--- config.mk ---
export PLATFORM = asap7
export DESIGN_NAME = vslc_timer_bank
export DESIGN_NICKNAME = d
export VERILOG_FILES = /design/src/rtl/vslc_timer_bank.sv
export SDC_FILE = /design/constraint.sdc
export NUM_CORES = 1
export LEC_CHECK = 0
export BUFFER_PORTS_ARGS = -buffer_cell BUFx2_ASAP7_75t_R
export CORE_ASPECT_RATIO = 0.9
export CORE_MARGIN = 2
export CORE_UTILIZATION = 40
export CORNER = TC
export CTS_BUF_LIST = BUFx8_ASAP7_75t_R
export CTS_CLUSTER_SIZE = 8
export DETAILED_ROUTE_END_ITERATION = 12
export PLACE_DENSITY = 0.67
export SKIP_CTS_REPAIR_TIMING = 1
export SYNTH_ARGS = -nofsm -noshare
export SYNTH_HDL_FRONTEND = slang
export SYNTH_SLANG_ARGS = --single-unit
--- constraint.sdc ---
# times in ps, capacitances in fF
create_clock -name clk -period 760 [get_ports clk]
set_clock_uncertainty 20 [all_clocks]
set_input_delay 228 -clock clk [delete_from_list [all_inputs] [get_ports clk]]
set_output_delay 228 -clock clk [all_outputs]
set_load 5 [all_outputs]
--- src/rtl/vslc_timer_bank.sv ---
// vslc_timer_bank: NCH independent timers (cycle, one-shot, TON, TOF)
// sharing one free-running prescaler.
module vslc_timer_bank #(
   parameter  int NCH   = 4,
   parameter  int CNT_W = 10,
   parameter  int DIV_W = 4,
   localparam int CH_W  = (NCH > 1) ? $clog2(NCH) : 1
) (
   input  logic             clk,
   input  logic             rst_n,
   input  logic             cfg_we,
   input  logic [CH_W-1:0]  cfg_ch,
   input  logic [1:0]       cfg_addr,
   input  logic [CNT_W-1:0] cfg_data,
   input  logic [NCH-1:0]   ch_en,
   output logic [NCH-1:0]   tmr_out,
   output logic [NCH-1:0]   tmr_busy,
   output logic [NCH-1:0]   tmr_done
);
   localparam int PRE_W = (1 << DIV_W) - 1;

   localparam logic [1:0] ST_IDLE = 2'd0;
   localparam logic [1:0] ST_A    = 2'd1;
   localparam logic [1:0] ST_B    = 2'd2;
   localparam logic [1:0] ST_HOLD = 2'd3;

   localparam logic [1:0] M_CYCLE   = 2'd0;
   localparam logic [1:0] M_ONESHOT = 2'd1;
   localparam logic [1:0] M_TON     = 2'd2;
   localparam logic [1:0] M_TOF     = 2'd3;

   logic [PRE_W-1:0] pre_q, pre_d;
   logic [NCH-1:0]   en_q, en_d;
   logic [NCH-1:0]   out_q, out_d;
   logic [NCH-1:0]   done_q, done_d;
   logic [1:0]       st_q   [NCH];
   logic [1:0]       st_d   [NCH];
   logic [CNT_W-1:0] cnt_q  [NCH];
   logic [CNT_W-1:0] cnt_d  [NCH];
   logic [CNT_W-1:0] pa_q   [NCH];
   logic [CNT_W-1:0] pa_d   [NCH];
   logic [CNT_W-1:0] pb_q   [NCH];
   logic [CNT_W-1:0] pb_d   [NCH];
   logic [1:0]       mode_q [NCH];
   logic [1:0]       mode_d [NCH];
   logic [DIV_W-1:0] div_q  [NCH];
   logic [DIV_W-1:0] div_d  [NCH];

   function automatic logic tick_of(input logic [PRE_W-1:0] pre,
                                    input logic [DIV_W-1:0] dv);
      logic t;
      t = 1'b1;
      for (int b = 0; b < PRE_W; b++)
         if (b < int'(dv) && !pre[b]) t = 1'b0;
      return t;
   endfunction

   // Phase entry with zero-length phases skipped; returns {state, out}.
   function automatic logic [2:0] go_a(input logic [CNT_W-1:0] pa,
                                       input logic [CNT_W-1:0] pb);
      if (pa != '0) return {ST_A, 1'b0};
      if (pb != '0) return {ST_B, 1'b1};
      return {ST_IDLE, 1'b0};
   endfunction

   function automatic logic [2:0] go_b(input logic [CNT_W-1:0] pa,
                                       input logic [CNT_W-1:0] pb);
      if (pb != '0) return {ST_B, 1'b1};
      if (pa != '0) return {ST_A, 1'b0};
      return {ST_IDLE, 1'b0};
   endfunction

   always_comb begin : nxt
      logic [CNT_W:0] cnt1;
      logic           tick, end_a, end_b;
      logic           en, rise, fall, wr;
      logic [2:0]     nx;
      pre_d  = pre_q + PRE_W'(1);
      en_d   = ch_en;
      out_d  = out_q;
      done_d = '0;
      for (int i = 0; i < NCH; i++) begin
         st_d[i]   = st_q[i];
         cnt_d[i]  = cnt_q[i];
         pa_d[i]   = pa_q[i];
         pb_d[i]   = pb_q[i];
         mode_d[i] = mode_q[i];
         div_d[i]  = div_q[i];
         en    = ch_en[i];
         rise  = en & ~en_q[i];
         fall  = ~en & en_q[i];
         tick  = tick_of(pre_q, div_q[i]);
         cnt1  = {1'b0, cnt_q[i]} + (CNT_W+1)'(1);
         end_a = tick && (cnt1 >= {1'b0, pa_q[i]});
         end_b = tick && (cnt1 >= {1'b0, pb_q[i]});
         nx    = {st_q[i], out_q[i]};
         unique case (mode_q[i])
            M_CYCLE: begin
               if (!en) begin
                  nx = {ST_IDLE, 1'b0};
                  cnt_d[i] = '0;
               end else begin
                  unique case (st_q[i])
                     ST_IDLE: begin
                        nx = go_a(pa_q[i], pb_q[i]);
                        cnt_d[i] = '0;
                     end
                     ST_A: begin
                        if (end_a) begin
                           nx = go_b(pa_q[i], pb_q[i]);
                           cnt_d[i] = '0;
                        end else if (tick) cnt_d[i] = cnt1[CNT_W-1:0];
                     end
                     ST_B: begin
                        if (end_b) begin
                           nx = go_a(pa_q[i], pb_q[i]);
                           cnt_d[i] = '0;
                        end else if (tick) cnt_d[i] = cnt1[CNT_W-1:0];
                     end
                     default: begin
                        nx = {ST_IDLE, 1'b0};
                        cnt_d[i] = '0;
                     end
                  endcase
               end
            end
            M_ONESHOT: begin
               unique case (st_q[i])
                  ST_IDLE: begin
                     if (rise) begin
                        nx = go_a(pa_q[i], pb_q[i]);
                        cnt_d[i] = '0;
                        done_d[i] = (pa_q[i] == '0) && (pb_q[i] == '0);
                     end
                  end
                  ST_A: begin
                     if (end_a) begin
                        cnt_d[i] = '0;
                        if (pb_q[i] != '0) nx = {ST_B, 1'b1};
                        else begin
                           nx = {ST_IDLE, 1'b0};
                           done_d[i] = 1'b1;
                        end
                     end else if (tick) cnt_d[i] = cnt1[CNT_W-1:0];
                  end
                  ST_B: begin
                     if (end_b) begin
                        nx = {ST_IDLE, 1'b0};
                        cnt_d[i] = '0;
                        done_d[i] = 1'b1;
                     end else if (tick) cnt_d[i] = cnt1[CNT_W-1:0];
                  end
                  default: begin
                     nx = {ST_IDLE, 1'b0};
                     cnt_d[i] = '0;
                  end
               endcase
            end
            M_TON: begin
               if (!en) begin
                  nx = {ST_IDLE, 1'b0};
                  cnt_d[i] = '0;
               end else begin
                  unique case (st_q[i])
                     ST_IDLE: begin
                        cnt_d[i] = '0;
                        if (pa_q[i] == '0) begin
                           nx = {ST_HOLD, 1'b1};
                           done_d[i] = 1'b1;
                        end else nx = {ST_A, 1'b0};
                     end
                     ST_A: begin
                        if (end_a) begin
                           nx = {ST_HOLD, 1'b1};
                           cnt_d[i] = '0;
                           done_d[i] = 1'b1;
                        end else if (tick) cnt_d[i] = cnt1[CNT_W-1:0];
                     end
                     ST_HOLD: ;
                     default: begin
                        nx = {ST_IDLE, 1'b0};
                        cnt_d[i] = '0;
                     end
                  endcase
               end
            end
            default: begin
               if (en) begin
                  nx = {ST_HOLD, 1'b1};
                  cnt_d[i] = '0;
               end else begin
                  unique case (st_q[i])
                     ST_HOLD: begin
                        if (fall) begin
                           cnt_d[i] = '0;
                           if (pb_q[i] != '0) nx = {ST_B, 1'b1};
                           else begin
                              nx = {ST_IDLE, 1'b0};
                              done_d[i] = 1'b1;
                           end
                        end
                     end
                     ST_B: begin
                        if (end_b) begin
                           nx = {ST_IDLE, 1'b0};
                           cnt_d[i] = '0;
                           done_d[i] = 1'b1;
                        end else if (tick) cnt_d[i] = cnt1[CNT_W-1:0];
                     end
                     default: begin
                        nx = {ST_IDLE, 1'b0};
                        cnt_d[i] = '0;
                     end
                  endcase
               end
            end
         endcase
         st_d[i]  = nx[2:1];
         out_d[i] = nx[0];
         // A mode/div write overrides whatever the channel was about to do.
         wr = cfg_we && (cfg_ch == CH_W'(i));
         if (wr) begin
            unique case (cfg_addr)
               2'd0: pa_d[i] = cfg_data;
               2'd1: pb_d[i] = cfg_data;
               2'd2: begin
                  mode_d[i] = cfg_data[DIV_W+1:DIV_W];
                  div_d[i]  = cfg_data[DIV_W-1:0];
                  st_d[i]   = ST_IDLE;
                  cnt_d[i]  = '0;
                  out_d[i]  = 1'b0;
                  done_d[i] = 1'b0;
               end
               default: ;
            endcase
         end
      end
   end

   always_ff @(posedge clk or negedge rst_n) begin
      if (!rst_n) begin
         pre_q  <= '0;
         en_q   <= '0;
         out_q  <= '0;
         done_q <= '0;
         for (int i = 0; i < NCH; i++) begin
            st_q[i]   <= ST_IDLE;
            cnt_q[i]  <= '0;
            pa_q[i]   <= CNT_W'(1);
            pb_q[i]   <= CNT_W'(2);
            mode_q[i] <= M_CYCLE;
            div_q[i]  <= '0;
         end
      end else begin
         pre_q  <= pre_d;
         en_q   <= en_d;
         out_q  <= out_d;
         done_q <= done_d;
         st_q   <= st_d;
         cnt_q  <= cnt_d;
         pa_q   <= pa_d;
         pb_q   <= pb_d;
         mode_q <= mode_d;
         div_q  <= div_d;
      end
   end

   always_comb begin
      for (int i = 0; i < NCH; i++)
         tmr_busy[i] = (st_q[i] != ST_IDLE);
   end

   assign tmr_out  = out_q;
   assign tmr_done = done_q;

endmodule

--- asap7_excerpts/config.mk ---
# Excerpt of asap7/config.mk
# The design's config.mk overrides what is set with ?=.
export DONT_USE_CELLS          = *x1p*_ASAP7* *xp*_ASAP7*
export DONT_USE_CELLS          += SDF* ICG*
export MIN_ROUTING_LAYER       ?= M2
export MIN_CLK_ROUTING_LAYER   ?= M4
export MAX_ROUTING_LAYER       ?= M7
--- asap7_excerpts/tech.lef ---
# Excerpt of asap7/lef/asap7_tech_1x_201209.lef
LAYER M2
  TYPE ROUTING ;
  DIRECTION HORIZONTAL ;
  WIDTH 0.018 ;
  PITCH 0.045 0.036 ;
END M2
LAYER M3
  TYPE ROUTING ;
  DIRECTION VERTICAL ;
  PITCH 0.036 ;
  WIDTH 0.018 ;
END M3
LAYER M4
  TYPE ROUTING ;
  DIRECTION HORIZONTAL ;
  PITCH 0.048 ;
  WIDTH 0.024 ;
END M4
LAYER M5
  TYPE ROUTING ;
  DIRECTION VERTICAL ;
  PITCH 0.048 ;
  WIDTH 0.024 ;
END M5
LAYER M6
  TYPE ROUTING ;
  DIRECTION HORIZONTAL ;
  PITCH 0.064 ;
  WIDTH 0.032 ;
END M6
LAYER M7
  TYPE ROUTING ;
  DIRECTION VERTICAL ;
  PITCH 0.064 ;
  WIDTH 0.032 ;
  TYPE ROUTING ;
  DIRECTION VERTICAL ;
END M7
# Excerpt of asap7/lef/asap7sc7p5t_28_R_1x_220121a.lef
SITE asap7sc7p5t
  CLASS CORE ;
  SIZE 0.054 BY 0.270 ;
END asap7sc7p5t
--- asap7_excerpts/setRC.tcl ---
# Excerpt of asap7/setRC.tcl
# kohm/um and fF/um, for estimates until the routed wires are extracted.
set_layer_rc -layer M2 -resistance 4.62311E-02 -capacitance 1.84542E-01
set_layer_rc -layer M3 -resistance 3.63251E-02 -capacitance 1.53955E-01
set_layer_rc -layer M4 -resistance 2.03083E-02 -capacitance 1.89434E-01
set_layer_rc -layer M5 -resistance 1.93005E-02 -capacitance 1.71593E-01
set_layer_rc -layer M6 -resistance 1.18619E-02 -capacitance 1.76146E-01
set_layer_rc -layer M7 -resistance 1.25311E-02 -capacitance 1.47030E-01
set_wire_rc -signal -resistance 3.23151E-02 -capacitance 1.73323E-01
set_wire_rc -clock -resistance 5.13971E-02 -capacitance 1.44549E-01
--- asap7_excerpts/cells.lib ---
/* An excerpt, not the whole library; the values are those that the flow read. It holds, for a
   selection of cell families, the type with the most instances after synthesis (run 1). It also
   covers part of the worst setup path after synthesis (run 1). Some of that path's arcs have their
   delay table, with only the index points near the path's slews and loads. Of an arc's conditions,
   only those that set its delay on the path are kept. All files have the units and conditions of
   the first. Other cells, attributes and tables are omitted. */
/* asap7/lib/NLDM/asap7sc7p5t_AO_RVT_TT_nldm_211120.lib.gz */
library (asap7sc7p5t_AO_RVT_TT_nldm_211120) {
  delay_model : table_lookup;
  capacitive_load_unit (1,ff);
  leakage_power_unit : "1pW";
  time_unit : "1ps";
  voltage_unit : "1V";
  nom_temperature : 25;
  nom_voltage : 0.7;
  operating_conditions (PVT_0P7V_25C) {
    process : 1;
    temperature : 25;
    voltage : 0.7;
  }
  cell (AO21x1_ASAP7_75t_R) {
    area : 0.08748;
    leakage_power () {
      value : 121.333;
    }
    pin (Y) {
      direction : output;
      function : "(A1 * A2) + (B)";
    }
    pin (A1) {
      direction : input;
      capacitance : 0.556025;
    }
    pin (A2) {
      direction : input;
      capacitance : 0.57002;
    }
    pin (B) {
      direction : input;
      capacitance : 0.570737;
    }
  }
}
/* asap7/lib/NLDM/asap7sc7p5t_INVBUF_RVT_TT_nldm_220122.lib.gz */
library (asap7sc7p5t_INVBUF_RVT_TT_nldm_211120) {
  lu_table_template (delay_template_7x7_x1) {
    variable_1 : input_net_transition;
    variable_2 : total_output_net_capacitance;
  }
  cell (BUFx6f_ASAP7_75t_R) {
    area : 0.1458;
    pin (Y) {
      direction : output;
      function : "A";
      timing () {
        related_pin : "A";
        timing_sense : positive_unate;
        timing_type : combinational;
        cell_fall (delay_template_7x7_x1) {
          index_1 ("5, 10, 20, 40");
          index_2 ("5.76, 11.52");
          values ( \
            "18.1043, 21.8641", \
            "19.9362, 23.7036", \
            "23.4789, 27.2467", \
            "29.6023, 33.501" \
          );
        }
      }
    }
    pin (A) {
      direction : input;
      capacitance : 1.20287;
    }
  }
  cell (INVx1_ASAP7_75t_R) {
    area : 0.04374;
    leakage_power () {
      value : 51.1588;
    }
    pin (Y) {
      direction : output;
      function : "!A";
    }
    pin (A) {
      direction : input;
      capacitance : 0.619928;
    }
  }
}
/* asap7/lib/NLDM/asap7sc7p5t_OA_RVT_TT_nldm_211120.lib.gz */
library (asap7sc7p5t_OA_RVT_TT_nldm_211120) {
  lu_table_template (delay_template_7x7_x1) {
    variable_1 : input_net_transition;
    variable_2 : total_output_net_capacitance;
  }
  cell (OA21x2_ASAP7_75t_R) {
    area : 0.10206;
    leakage_power () {
      value : 177.822;
    }
    pin (Y) {
      direction : output;
      function : "(A1 * B) + (A2 * B)";
    }
    pin (A1) {
      direction : input;
      capacitance : 0.554684;
    }
    pin (A2) {
      direction : input;
      capacitance : 0.584891;
    }
    pin (B) {
      direction : input;
      capacitance : 0.572654;
    }
  }
  cell (OA22x2_ASAP7_75t_R) {
    area : 0.1458;
    pin (Y) {
      direction : output;
      function : "(A1 * B1) + (A1 * B2) + (A2 * B1) + (A2 * B2)";
      timing () {
        related_pin : "B2";
        timing_sense : positive_unate;
        timing_type : combinational;
        when : "(A1 * !A2 * !B1)";
        cell_fall (delay_template_7x7_x1) {
          index_1 ("10, 20, 40");
          index_2 ("1.44, 2.88");
          values ( \
            "27.5207, 31.2037", \
            "30.7048, 34.3799", \
            "37.0852, 40.7618" \
          );
        }
      }
    }
    pin (A1) {
      direction : input;
      capacitance : 0.547235;
    }
    pin (A2) {
      direction : input;
      capacitance : 0.585863;
    }
    pin (B1) {
      direction : input;
      capacitance : 0.500152;
    }
    pin (B2) {
      direction : input;
      capacitance : 0.554659;
    }
  }
}
/* asap7/lib/NLDM/asap7sc7p5t_SEQ_RVT_TT_nldm_220123.lib */
library (asap7sc7p5t_SEQ_RVT_TT_nldm_220123) {
  lu_table_template (delay_template_7x7) {
    variable_1 : input_net_transition;
    variable_2 : total_output_net_capacitance;
  }
  cell (DFFASRHQNx1_ASAP7_75t_R) {
    area : 0.37908;
    leakage_power () {
      value : 288.555;
    }
    pin (QN) {
      direction : output;
      function : "IQN";
      timing () {
        related_pin : "CLK";
        timing_sense : non_unate;
        timing_type : rising_edge;
        cell_fall (delay_template_7x7) {
          index_1 ("5, 10");
          index_2 ("0.72, 1.44, 2.88");
          values ( \
            "52.3163, 58.133, 67.2161", \
            "54.0278, 59.8579, 68.9454" \
          );
        }
      }
    }
    pin (CLK) {
      direction : input;
      capacitance : 0.462899;
    }
    pin (D) {
      direction : input;
      capacitance : 0.561679;
    }
    pin (RESETN) {
      direction : input;
      capacitance : 0.73979;
    }
    pin (SETN) {
      direction : input;
      capacitance : 1.07945;
    }
    ff (IQN,IQNN) {
      clear : "!SETN";
      clocked_on : "CLK";
      next_state : "!D";
      preset : "!RESETN";
    }
  }
}
/* asap7/lib/NLDM/asap7sc7p5t_SIMPLE_RVT_TT_nldm_211120.lib.gz */
library (asap7sc7p5t_SIMPLE_RVT_TT_nldm_211120) {
  lu_table_template (delay_template_7x7_x1) {
    variable_1 : input_net_transition;
    variable_2 : total_output_net_capacitance;
  }
  cell (AND2x2_ASAP7_75t_R) {
    area : 0.08748;
    pin (Y) {
      direction : output;
      function : "(A * B)";
      timing () {
        related_pin : "A";
        timing_sense : positive_unate;
        timing_type : combinational;
        cell_fall (delay_template_7x7_x1) {
          index_1 ("10, 20, 40");
          index_2 ("1.44, 2.88, 5.76");
          values ( \
            "21.725, 24.9537, 30.1952", \
            "25.4196, 28.5315, 33.8085", \
            "32.0602, 35.2617, 40.5906" \
          );
        }
      }
    }
    pin (A) {
      direction : input;
      capacitance : 0.483326;
    }
    pin (B) {
      direction : input;
      capacitance : 0.526322;
    }
  }
  cell (NOR2x2_ASAP7_75t_R) {
    area : 0.1458;
    pin (Y) {
      direction : output;
      function : "(!A * !B)";
      timing () {
        related_pin : "B";
        timing_sense : negative_unate;
        timing_type : combinational;
        cell_rise (delay_template_7x7_x1) {
          index_1 ("10, 20, 40");
          index_2 ("1.44, 2.88, 5.76");
          values ( \
            "9.89096, 12.8734, 18.6496", \
            "12.4282, 16.01, 21.7877", \
            "15.8227, 20.4957, 27.949" \
          );
        }
      }
    }
    pin (A) {
      direction : input;
      capacitance : 1.93079;
    }
    pin (B) {
      direction : input;
      capacitance : 2.05083;
    }
  }
  cell (OR5x1_ASAP7_75t_R) {
    area : 0.11664;
    pin (Y) {
      direction : output;
      function : "(A) + (B) + (C) + (D) + (E)";
      timing () {
        related_pin : "E";
        timing_sense : positive_unate;
        timing_type : combinational;
        cell_fall (delay_template_7x7_x1) {
          index_1 ("10, 20");
          index_2 ("0.72, 1.44, 2.88, 5.76");
          values ( \
            "46.5301, 51.051, 58.3369, 70.1981", \
            "48.4148, 52.9409, 60.2208, 72.0801" \
          );
        }
      }
    }
    pin (A) {
      direction : input;
      capacitance : 0.516661;
    }
    pin (B) {
      direction : input;
      capacitance : 0.469667;
    }
    pin (C) {
      direction : input;
      capacitance : 0.468006;
    }
    pin (D) {
      direction : input;
      capacitance : 0.468636;
    }
    pin (E) {
      direction : input;
      capacitance : 0.505944;
    }
  }
}
* Yosys cells after proc, flatten, opt, wreduce, memory -nomap -nowiden
Index checks and enable logic that the tools add are counted.
** Storage, ports and cells
- Word-level logic and storage cells :: 723
- Memory bits (read-only) :: 0
- Memories :: 0
- Output and inout bits :: 12
- Bits in latches :: 0
- Input bits :: 21
- Bits in registers :: 179
- Memory bits (writable) :: 0
** Cells by class
- Div/mod/pow operators :: 0
- Shift operators :: 0
- Magnitude comparators :: 68
- Bitwise operators :: 16
- Equality and inequality tests :: 25
- Multipliers :: 0
- $add $sub $neg :: 5
- Muxes and demuxes :: 448
- Reductions and logical operators :: 133
** Operators by type and width (number)
- 10-bit 2-to-1 mux :: 40
- 3-bit 2-to-1 mux :: 96
- 1-bit 2-to-1 mux :: 248
- 10-bit case mux with 2 select lines :: 12
- 10-bit case mux with 3 select lines :: 8
- 3-bit case mux with 3 select lines :: 16
- 4-bit < comparator (first input constant) :: 28
- 11-bit by 10-bit greater-or-equal comparator with 1-bit output :: 8
- 10-bit zero test :: 8
- 10-bit nonzero test :: 8
- 1-bit logical AND :: 76
- 3-bit by 4-bit < comparator with 1-bit output (first input constant) :: 16
- 10-bit by 1-bit adder with 11-bit output (second input constant) :: 4
- 1-bit by 4-bit < comparator with 1-bit output (first input constant) :: 8
- 2-bit by 4-bit < comparator with 1-bit output (first input constant) :: 8
- 2-bit == test (second input constant) :: 15
- 1-bit case mux with 3 select lines :: 8
- 3-bit case mux with 2 select lines :: 4
- 2-bit AND reduction :: 12
- 2-bit by 1-bit == test with 1-bit output (second input constant) :: 10
- 2-bit zero test :: 10
- 2-bit 2-to-1 mux :: 8
- 1-bit case mux with 2 select lines :: 8
- 15-bit by 1-bit adder with 15-bit output (second input constant) :: 1
- 4 further kinds :: 35

* Logic depth before layout (Yosys ltp)
Gate-level depths: netlist (run 1).
- Word-level depth :: 35
- Depth in mapped cells :: 14
- Mapped depth without buffers :: 10

* Worst setup path before layout (run 1)
OpenSTA, ideal clock, no wires.
- Kind :: register to register
- From :: reg cnt_q[20] (netlist bit)
- To :: reg cnt_q[24] (netlist bit)
- Setup slack :: 222.4 ps
- Cell stages (with the launch flop) :: 14
- Path buffers :: 3
- Period minus slack after synthesis :: 537.6 ps
- Setup time :: 22.7 ps
- Arrival :: 495.0 ps
- Data required time :: 717.3 ps
- Cells stage by stage :: DFFASRHQNx1 -> BUFx6f -> OR5x1 -> BUFx6f -> OR5x1 -> AND2x2 -> OA22x2 -> OA211x2 -> OA211x2 -> OA33x2 -> BUFx6f -> OA211x2 -> OA222x2 -> NOR2x2
** RTL lines
- from (decl) :: RTL line 38 : logic [CNT_W-1:0] cnt_q [NCH];
- from (signal assigned) :: RTL line 260 : cnt_q <= cnt_d;

* The excerpt's cells in the synthesized netlist (run 1)
** Instances and area
- AO21x1 :: number 185, area 16.184 µm²
- DFFASRHQNx1 :: number 179, area 67.855 µm²
- OA21x2 :: number 151, area 15.411 µm²
- INVx1 :: number 129, area 5.642 µm²
- AND2x2 :: number 94, area 8.223 µm²
- OA22x2 :: number 17, area 2.479 µm²
- OR5x1 :: number 12, area 1.400 µm²
- NOR2x2 :: number 6, area 0.875 µm²
- BUFx6f :: number 3, area 0.437 µm²
- types not in the excerpt (38) :: number 959, area 107.513 µm²
- total :: number 1735, area 226.019 µm²

* Worst setup path after synthesis (run 1), arc by arc
OpenSTA, ideal clock, no wires.
** Launch
- Kind :: register to register
- Launch clock arrival :: 0.0 ps
** Arcs
- DFFASRHQNx1 :: arc CLK->QN, edge in and out rise->fall, slew at the input 0.0 ps, fanout 1, output load 1.20 fF, arc delay 54.5 ps
- BUFx6f :: arc A->Y, edge in and out fall->fall, slew at the input 25.6 ps, fanout 9, output load 6.06 fF, arc delay 25.4 ps
- OR5x1 :: arc E->Y, edge in and out fall->fall, slew at the input 12.0 ps, fanout 1, output load 1.20 fF, arc delay 49.9 ps
- BUFx6f :: arc A->Y, edge in and out fall->fall, slew at the input 20.1 ps, fanout 9, output load 6.66 fF, arc delay 24.1 ps
- OR5x1 :: arc E->Y, edge in and out fall->fall, slew at the input 12.4 ps, fanout 5, output load 3.02 fF, arc delay 59.4 ps
- AND2x2 :: arc A->Y, edge in and out fall->fall, slew at the input 32.4 ps, fanout 2, output load 1.65 fF, arc delay 30.0 ps
- OA22x2 :: arc B2->Y, edge in and out fall->fall, slew at the input 11.2 ps, fanout 1, output load 0.39 fF, arc delay 25.2 ps
- OA211x2 :: arc B->Y, edge in and out fall->fall, slew at the input 9.0 ps, fanout 1, output load 0.40 fF, arc delay 33.6 ps
- OA211x2 :: arc C->Y, edge in and out fall->fall, slew at the input 12.0 ps, fanout 6, output load 3.61 fF, arc delay 45.0 ps
- OA33x2 :: arc A2->Y, edge in and out fall->fall, slew at the input 22.9 ps, fanout 1, output load 1.20 fF, arc delay 43.9 ps
- BUFx6f :: arc A->Y, edge in and out fall->fall, slew at the input 16.1 ps, fanout 10, output load 6.58 fF, arc delay 22.6 ps
- OA211x2 :: arc A2->Y, edge in and out fall->fall, slew at the input 12.2 ps, fanout 5, output load 2.54 fF, arc delay 36.6 ps
- OA222x2 :: arc B2->Y, edge in and out fall->fall, slew at the input 19.4 ps, fanout 1, output load 2.04 fF, arc delay 35.4 ps
- NOR2x2 :: arc B->Y, edge in and out fall->rise, slew at the input 15.8 ps, fanout 1, output load 0.56 fF, arc delay 9.3 ps
** At the end point
- Arrival :: 495.0 ps
- Data required time :: 717.3 ps
- Setup slack :: 222.4 ps

==> results.cfg, run 1 <==
[pwr]
switching_share_pct = 43.98
sequentialPowerShare_pct = 36.0
finalPower_mw = 0.9932
worst_ir_drop_vdd_mv = 1.469
power_density_nw_per_um2 = 4155
switchingPower_mw = 0.4368
power.share.clock_pct = 22.0
cell_leakage_power_nw = 185.5
power.share.combinational_pct = 42.0
internal_power_mw = 0.5562

[place]
dpl_cell_area_um2 = 232.7
buffer_ports.inserted = 32
hpwl_after_detailed_placement_um = 3772
last_weighted_congestion_value_of_the_routability_driven_placer = 0.5968
post-place-ws_ps = 148.9

[setup_path]
critical-path-max-stage-delay_ps = 102
worstPathArrival_ps = 666
timing.critical_path.mode_cell = AO21x1
critical_path_peak_fanout = 15
worst-path-buf-inv = 0
crit_slowest_cell = DFFASRHQNx1
cp-start-kind = register
worst_setup_path_end_kind = register
critPathRequiredTime_ps = 802
critPathKind = reg -> reg
ordered_list_of_cells_on_the_worst_path = OR5x1 -> OR3x1 -> XOR2x2 -> OA22x2 -> AND4x1 -> AO21x1 -> AO21x1 -> NOR2x1 -> OA211x2 -> OA31x2
cpLargestDelayFamily = simple AND/OR/NAND/NOR gates

[routing]
dr.pass1.iters = 4
post-route-drc-count = 0
antenna_left = 0
routed-via-count = 17490
drt_iter0_markers = 485
routed_via_density = 8.612
routedWlPerCell_um = 2.579
postRouteWirelength_um = 5237

[clock_tree]
cts-buffers-inserted = 17
clock-root-buffer = BUFx8
clk-insertion-delay-late_ps = 72
clockBufferDepth = 2
h-tree-depth = 4
clk_transition_reported_paths_ps = 24
tritoncts = done
tritoncts_sinks = 179

[status]
outcome = finished, final reports clean

[die]
placement_rows = 82
dieHeight_um = 26.55
dieArea_um2 = 771.4
die_w_um = 29.06
initial_core_util_pct = 40.83
core_area_um2 = 553.5
io_pins = 33

[sta]
postLayoutSetupSlackWorst_ps = 136.7
unrepaired_setup_endpoints_after_global_routing = no
setup_viol = 0
period_share_pct = 82.02
setup_total_negative_slack_ps = 0
finalWorstPathRequiredPeriod_ps = 623.3
finalMaxSlewViolations = 0
hold_viol_final = 0
timing.slew.headroom_pct = 31.44
max_clock_freq_mhz = 1604
fin_worst_hold_slack_ps = 54.08
worst-slew-pin-transition_ps = 219.4

[synth]
portion_of_the_post_synthesis_area_used_by_sequential_elements_pct = 30.02
synthesized_area_per_cell_um2 = 0.1303
syn-cell-area_um2 = 226.0
async_reset_ff_share_pct = 100.0
netlist-cell-type-count = 47
synth_seq_cells = 179
synth_cells = 1735
synth_warnings = 1
synthFlopType = DFFASRHQNx1

[layout]
design.final.nets = 1875
layout_commonest_cell = AO21x1
fraction_of_final_layout_cells_sized_beyond_drive_strength_1_pct = 32.40
area_growth_syn_to_layout_pct = 5.748
layout_common_cells = AO21x1 (185), DFFASRHQNx1 (179), TIEHIx1 (179)
num_antenna_cells = 0
finish.instance_area_um2 = 239.0

[grt]
globalRoute.totalOverflow = 0
grt_pass1_vias = 15240
grt_first_pass_wirelength_um = 8177
grtUsageTotal_pct = 8.097
pin_count_of_the_biggest_net_entering_global_routing = 78

[worst_hold_path]
min_path_type = reg -> reg

[flow_run]
maxCapViolations = 0
[worst paths after layout]
kind / from / end / slack (ps) / cells after the start
min reg2reg: pre_q[11] / pre_q[11] / 54 / 1
max in group asynchronous: rst_n / cnt_q[39] / 425 / 2
min: pre_q[11] / pre_q[11] / 54 / 1
max: cnt_q[31] / cnt_q[39] / 137 / 10
min in group asynchronous: rst_n / cnt_q[1] / 154 / 1
max reg2reg: cnt_q[31] / cnt_q[39] / 137 / 10
[cell families (layout without fill, tap and decap cells)]
group,after synthesis,count (layout),share of synthesized area (%)
adders and majority gates,8,8,0.4645
xor gates and xnor gates,61,61,4.328
AOI/OAI and AO/OA,651,651,34.73
buffers and inverters,244,198,6.348
and+or+nand+nor,591,591,24.09
DFF,179,179,30.02
other,1,179,0.01935
[power by group through the flow]
stage                     registers (mW)  logic [mW]  clock network, mW
after CTS                          0.357       0.415              0.221
after floorplan                    0.331       0.394                  0
after global routing               0.362       0.436              0.231
after detailed placement           0.363       0.413                  0
after global placement             0.362       0.410                  0
final                              0.358       0.417              0.218
[registers in the layout, summed over array words and instances, names as in the netlist]
| name | count |
|---|---|
| pa_q | 40 |
| mode_q | 8 |
| div_q | 16 |
| tmr_out | 4 |
| st_q | 8 |
| en_q | 4 |
| pre_q | 15 |
| pb_q | 40 |
| cnt_q | 40 |
| tmr_done | 4 |
[through the flow]
step | util, % | cells
after global routing | 43.18 | 2031
final | 43.18 | 2031
after detailed placement | 42.04 | 1999
after global placement | 42.04 | 1999
after CTS | 43.18 | 2031
after floorplan | - | 1913
[Yosys cell counts, drive strengths merged (34+ instances only)]
library cell | count | share of area (%)
AND2 | 94 | 3.6
AND3 | 47 | 1.8
AND4 | 37 | 1.7
AO21 | 185 | 7.2
AO221 | 34 | 2.2
AOI21 | 40 | 2.1
BUF | 115 | 3.9
DFFASRHQN | 179 | 30
INV | 129 | 2.5
NAND2 | 116 | 4.5
NOR2 | 126 | 5.0
OA21 | 151 | 6.8
OA211 | 55 | 2.8
OA31 | 43 | 4.2
OR2 | 61 | 2.4
OR3 | 51 | 2.0
XNOR2 | 35 | 2.5
[layer usage]
metal	wire [um]	vias up	GRT usage [%]	part of all wire (%)
M1	-	6332	-	-
M2	2059	9940	20.25	39
M3	2518	1155	15.66	48
M4	563	63	1.831	11
M5	96	0	1.705	1.8
M6	0	0	0	0
M7	0	-	0	0
[cell type report]
| class | count | area (um2) |
|---|---|---|
| multi-input cells | 1311 | 143.8 |
| tie cells | 179 | 7.829 |
| fillers | 2742 | 314.5 |
| clock buffers | 17 | 2.974 |
| repair buffers | 37 | 2.814 |
| inverters | 129 | 5.642 |
| clock inverters | 15 | 3.339 |
| well taps | 164 | 4.782 |
| flip-flops and latches | 179 | 67.86 |
Note: power is estimated with default switching activity, not from simulation.
==> inputs of run 2 (changes only) <==
Settings changed: PLACE_DENSITY 0.67 to 0.69.
Clock period 760 ps to 562 ps, I/O delays scaled along.
==> run 2 against run 1 <==
Against the previous run:
- count of clock-buffer cells in the layout unchanged
- hold slack lost 0.33 ps
- largest cell class unchanged
- die area is the same
- combinational power increased by 41%
- critical path type unchanged
==> results.cfg, run 2 (synthesis gave the netlist of run 1 again) <==
[clock_tree]
clockBufferDepth = 2
clk_transition_reported_paths_ps = 20
clock-root-buffer = BUFx8
tritoncts = done
h-tree-depth = 4
clk-insertion-delay-late_ps = 72
cts-buffers-inserted = 17
tritoncts_sinks = 179

[routing]
routed-via-count = 17760
drt_iter0_markers = 499
routedWlPerCell_um = 2.551
dr.pass1.iters = 4
m3_wirelength_um = 2539
routed_via_density = 8.541
post-route-drc-count = 0
postRouteWirelength_um = 5303
m4_wire_length_um = 614
antenna_left = 0
m2_length_um = 2044

[sta]
finalWorstPathRequiredPeriod_ps = 539.6
postLayoutSetupSlackWorst_ps = 22.36
setup_viol = 0
setup_total_negative_slack_ps = 0
finalMaxSlewViolations = 0
fin_worst_hold_slack_ps = 53.75
timing.slew.headroom_pct = 4.686
unrepaired_setup_endpoints_after_global_routing = no
period_share_pct = 96.02
max_clock_freq_mhz = 1853
worst-slew-pin-transition_ps = 305.0
hold_viol_final = 0

[setup_path]
critical-path-max-stage-delay_ps = 75
r2r_setup_slack_ps = 22
critPathKind = reg -> reg
critical_path.startpoint = cnt_q[31]
cpLargestDelayFamily = simple AND/OR/NAND/NOR gates
cell_depth_of_the_worst_setup_path = 10
critical_path.endpoint = cnt_q[39]
worstPathArrival_ps = 582
worst-path-buf-inv = 0
ordered_list_of_cells_on_the_worst_path = OR5x1 -> OR3x1 -> XOR2x2 -> OA22x2 -> AND4x1 -> AO21x1 -> AO21x1 -> NOR2x1 -> OA211x2 -> OA31x2
critical_path_peak_fanout = 8
crit_slowest_cell = OR5x1
reg2reg_to = cnt_q[39]
critPathRequiredTime_ps = 604
cp-start-kind = register
r2r_start = cnt_q[31]
worst_setup_path_end_kind = register
timing.critical_path.mode_cell = AO21x1
timing.reg2reg.worst_path_depth = 10

[die]
dieArea_um2 = 771.4
dieHeight_um = 26.55
core_area_um2 = 553.5
placement_rows = 82
io_pins = 33
die_w_um = 29.06
initial_core_util_pct = 40.83

[layout]
num-fill-cells = 2716
largestRegisters = cnt_q x40, pa_q x40, pb_q x40
num_antenna_cells = 0
layout_common_cells = AO21x1 (185), DFFASRHQNx1 (179), TIEHIx1 (179)
final_cells = 2079
design.final.nets = 1923
area_growth_syn_to_layout_pct = 6.831
layout_commonest_cell = AO21x1
fraction_of_final_layout_cells_sized_beyond_drive_strength_1_pct = 34.10

[place]
post-place-ws_ps = 34.33
last_weighted_congestion_value_of_the_routability_driven_placer = 0.6132
hpwl_after_detailed_placement_um = 3900
buffer_ports.inserted = 32
placed_cells = 2047

[worst_hold_path]
min_path_type = reg -> reg
min_delay_path_depth = 1
min_from = pre_q[3]

[pwr]
power_density_nw_per_um2 = 5522
worst_ir_drop_vdd_mv = 1.864
cell_leakage_power_nw = 194.1
finalPower_mw = 1.333

[flow_run]
maxCapViolations = 0

[grt]
grt_pass1_vias = 15450
globalRoute.totalOverflow = 0
grt_first_pass_wirelength_um = 8233
grtUsageTotal_pct = 8.159
pin_count_of_the_biggest_net_entering_global_routing = 77

[status]
outcome = finished, final reports clean
[run 2: cell types whose count changed in the layout (fill, tap and decap cells not counted)]
cell / previous run / this run
BUFx3: 5 / 52
CKINVDCx8: 5 / 0
INVx2: 0 / 5
INVx4: 0 / 2
BUFx6f: 0 / 1
CKINVDCx5p33: 2 / 1
CKINVDCx6p67: 1 / 0
INVx3: 1 / 0
INVx5: 4 / 5
INVx6: 1 / 2
INVx8: 1 / 0
[run 2: how the worst min path moves through the flow]
stage	endpoint	slack, ps
final	pre_q[3]	54
after global routing	pre_q[0]	56
after CTS	pre_q[0]	54
after detailed placement	pre_q[0]	54
after global placement	pre_q[0]	53
after floorplan	pre_q[0]	24
[run 2: where the power goes]
group          switching, mW  internal, mW
Clock                  0.154         0.115
Sequential            0.0986         0.376
Combinational          0.326         0.263
Total                  0.578         0.755
[run 2: final cells by class]
class                      count  area, um2  area share [%]
tap                          164      4.782           1.981
clock buffer                  17      2.974           1.232
inverter                     129      5.642           2.337
multi-input combinational   1311      143.8           59.54
tie                          179      7.829           3.243
timing repair buffer          85      7.071           2.929
clock inverter                15      1.531          0.6340
sequential                   179      67.86           28.10
[run 2: metrics by stage]
stage / area (um2) / utilization (%)
CTS: 241.5 / 43.62
finish: 241.5 / 43.62
detailed placement: 237.0 / 42.81
floorplan: 233.8 / -
global route: 241.5 / 43.62
global placement: 237.0 / 42.81
[run 2: worst reg2reg max path: cells and delay by family (launching register included)]
| family | cells | stage delay, ps |
|---|---|---|
| and+or+nand+nor | 4 | 212 |
| DFF | 1 | 64 |
| xor gates and xnor gates | 1 | 55 |
| AOI/OAI and AO/OA | 5 | 182 |
[run 2: metal layers]
layer,up-vias,track usage [%]
M1,6428,-
M2,10010,20.30
M3,1236,15.76
M4,80,1.966
M5,4,1.747
M6,0,0
M7,-,0
==> inputs of run 3 (changes only) <==
Settings changed: CORE_UTILIZATION 40 to 30, PLACE_DENSITY 0.69 to 0.58, TNS_END_PERCENT set to 10.
==> run 3 against run 2 <==
Against the previous run:
- cell count up 3.8%
- first-iteration DRC count down 19%
- flip-flop and latch count unchanged
- non-clock buffer count up 4
- die area up 28%
==> results.cfg, run 3 (synthesis gave the netlist of run 1 again) <==
[sta]
period_share_pct = 94.24
worst-slew-pin-transition_ps = 269.5
unrepaired_setup_endpoints_after_global_routing = no
timing.slew.headroom_pct = 15.78
setup_viol = 0
finalMaxSlewViolations = 0
setup_total_negative_slack_ps = 0
hold_viol_final = 0
finalWorstPathRequiredPeriod_ps = 529.6
fin_worst_hold_slack_ps = 53.77
max_clock_freq_mhz = 1888

[grt]
grt_pass1_vias = 15530
pin_count_of_the_biggest_net_entering_global_routing = 63
grtUsageTotal_pct = 6.611
globalRoute.totalOverflow = 0
grt_first_pass_wirelength_um = 8500

[setup_path]
worst-path-buf-inv = 0
cp-start-kind = register
reg2reg_to = cnt_q[11]
r2r_start = cnt_q[12]
worstPathArrival_ps = 563
crit_slowest_cell = DFFASRHQNx1
timing.critical_path.mode_cell = AO21x1
cpLargestDelayFamily = compound AO/OA/AOI/OAI gates
timing.reg2reg.worst_path_depth = 10
worst_setup_path_end_kind = register
ordered_list_of_cells_on_the_worst_path = OR4x1 -> OR3x1 -> AO33x2 -> AO32x1 -> AO31x2 -> AO21x1 -> AO21x1 -> OA211x2 -> NOR3x1 -> OA31x2
critical-path-max-stage-delay_ps = 85
r2r_setup_slack_ps = 32
critPathRequiredTime_ps = 595
critical_path_peak_fanout = 9
critPathKind = reg -> reg

[clock_tree]
tritoncts_sinks = 179
clk_transition_reported_paths_ps = 21
h-tree-depth = 4
clock-root-buffer = BUFx8
cts-buffers-inserted = 17
clockBufferDepth = 2
tritoncts = done
clk-insertion-delay-late_ps = 73

[die]
core_area_um2 = 739.6
die_w_um = 32.93
io_pins = 33
dieArea_um2 = 989.2
placement_rows = 95
initial_core_util_pct = 30.56
dieHeight_um = 30.04

[routing]
routed_via_density = 8.213
post-route-drc-count = 0
dr.pass1.iters = 4
postRouteWirelength_um = 5531
drt_iter0_markers = 406
routedWlPerCell_um = 2.564
routed-via-count = 17720
antenna_left = 0

[layout]
finish.instance_area_um2 = 244.8
num_antenna_cells = 0
layout_commonest_cell = AO21x1
layout_common_cells = AO21x1 (185), DFFASRHQNx1 (179), TIEHIx1 (179)
largestRegisters = cnt_q x40, pa_q x40, pb_q x40
fraction_of_final_layout_cells_sized_beyond_drive_strength_1_pct = 34.24
design.final.nets = 1927
area_growth_syn_to_layout_pct = 8.315

[place]
last_weighted_congestion_value_of_the_routability_driven_placer = 0.5811
hpwl_after_detailed_placement_um = 4088
dpl_cell_area_um2 = 239.5
buffer_ports.inserted = 32

[flow_run]
maxCapViolations = 0

[pwr]
worst_ir_drop_vdd_mv = 2.198
cell_leakage_power_nw = 195.1
power_density_nw_per_um2 = 5496

[status]
outcome = finished, final reports clean

[worst_hold_path]
holdPathEnd = pa_q[20]
min_from = pa_q[20]
min_delay_path_depth = 2
min_path_type = reg -> reg
run 3: cell count changes in the layout (fill, tap and decap cells not counted):
cell | previous run | this run
INVx4 | 2 | 4
INVx3 | 0 | 2
CKINVDCx6p67 | 0 | 3
BUFx3 | 52 | 56
INVx2 | 5 | 1
INVx5 | 5 | 1
INVx6 | 2 | 3
run 3: layout make-up:
type / count / area (um2)
clock inverters: 15 / 2.377
repair buffers: 89 / 7.421
clock buffers: 17 / 2.974
fillers: 3479 / 494.8
multi-input cells: 1311 / 143.8
inverters: 129 / 5.642
flip-flops and latches: 179 / 67.86
well taps: 238 / 6.940
tie cells: 179 / 7.829
run 3: per-stage QoR:
step                      utilization (%)  total power [mW]  worst slack [ps]  instances
after global routing                33.10             1.395             19.56       2157
final                               33.10             1.346             32.37       2157
after floorplan                         -            0.9805             24.36       1913
after detailed placement            32.38             1.068             38.37       2125
after global placement              32.38             1.064             42.94       2125
after CTS                           33.10             1.346             37.52       2157
run 3: layer usage:
metal	global-route usage, %	routed length [um]	vias to the layer above	share of wire, %
M7	0	0	-	0
M6	0	0	0	0
M5	1.236	86	0	1.6
M4	1.256	479	73	8.7
M3	12.88	2647	1028	48
M2	16.78	2317	10180	42
M1	-	-	6436	-
run 3: report_power, final:
group	internal (mW)	switching, mW
Combinational	0.264	0.326
Clock	0.119	0.161
Sequential	0.376	0.0991
run 3: worst register-to-register path: stages (launching register included):
cell and delay (ps):
DFFASRHQNx1 85, OR4x1 54, OR3x1 53, AO33x2 49
AO32x1 34, AO31x2 22, AO21x1 37, AO21x1 52
OA211x2 56, NOR3x1 16, OA31x2 32
run 3: worst max path at each step:
stage | from | end | slack, ps | cells past startpoint
floorplan | cnt_q[20] | cnt_q[24] | 24 | 13
finish | cnt_q[12] | cnt_q[11] | 32 | 10
CTS | cnt_q[30] | cnt_q[31] | 38 | 11
detailed placement | cnt_q[20] | cnt_q[24] | 38 | 11
global route | cnt_q[30] | cnt_q[31] | 20 | 11
global placement | cnt_q[30] | cnt_q[31] | 43 | 11
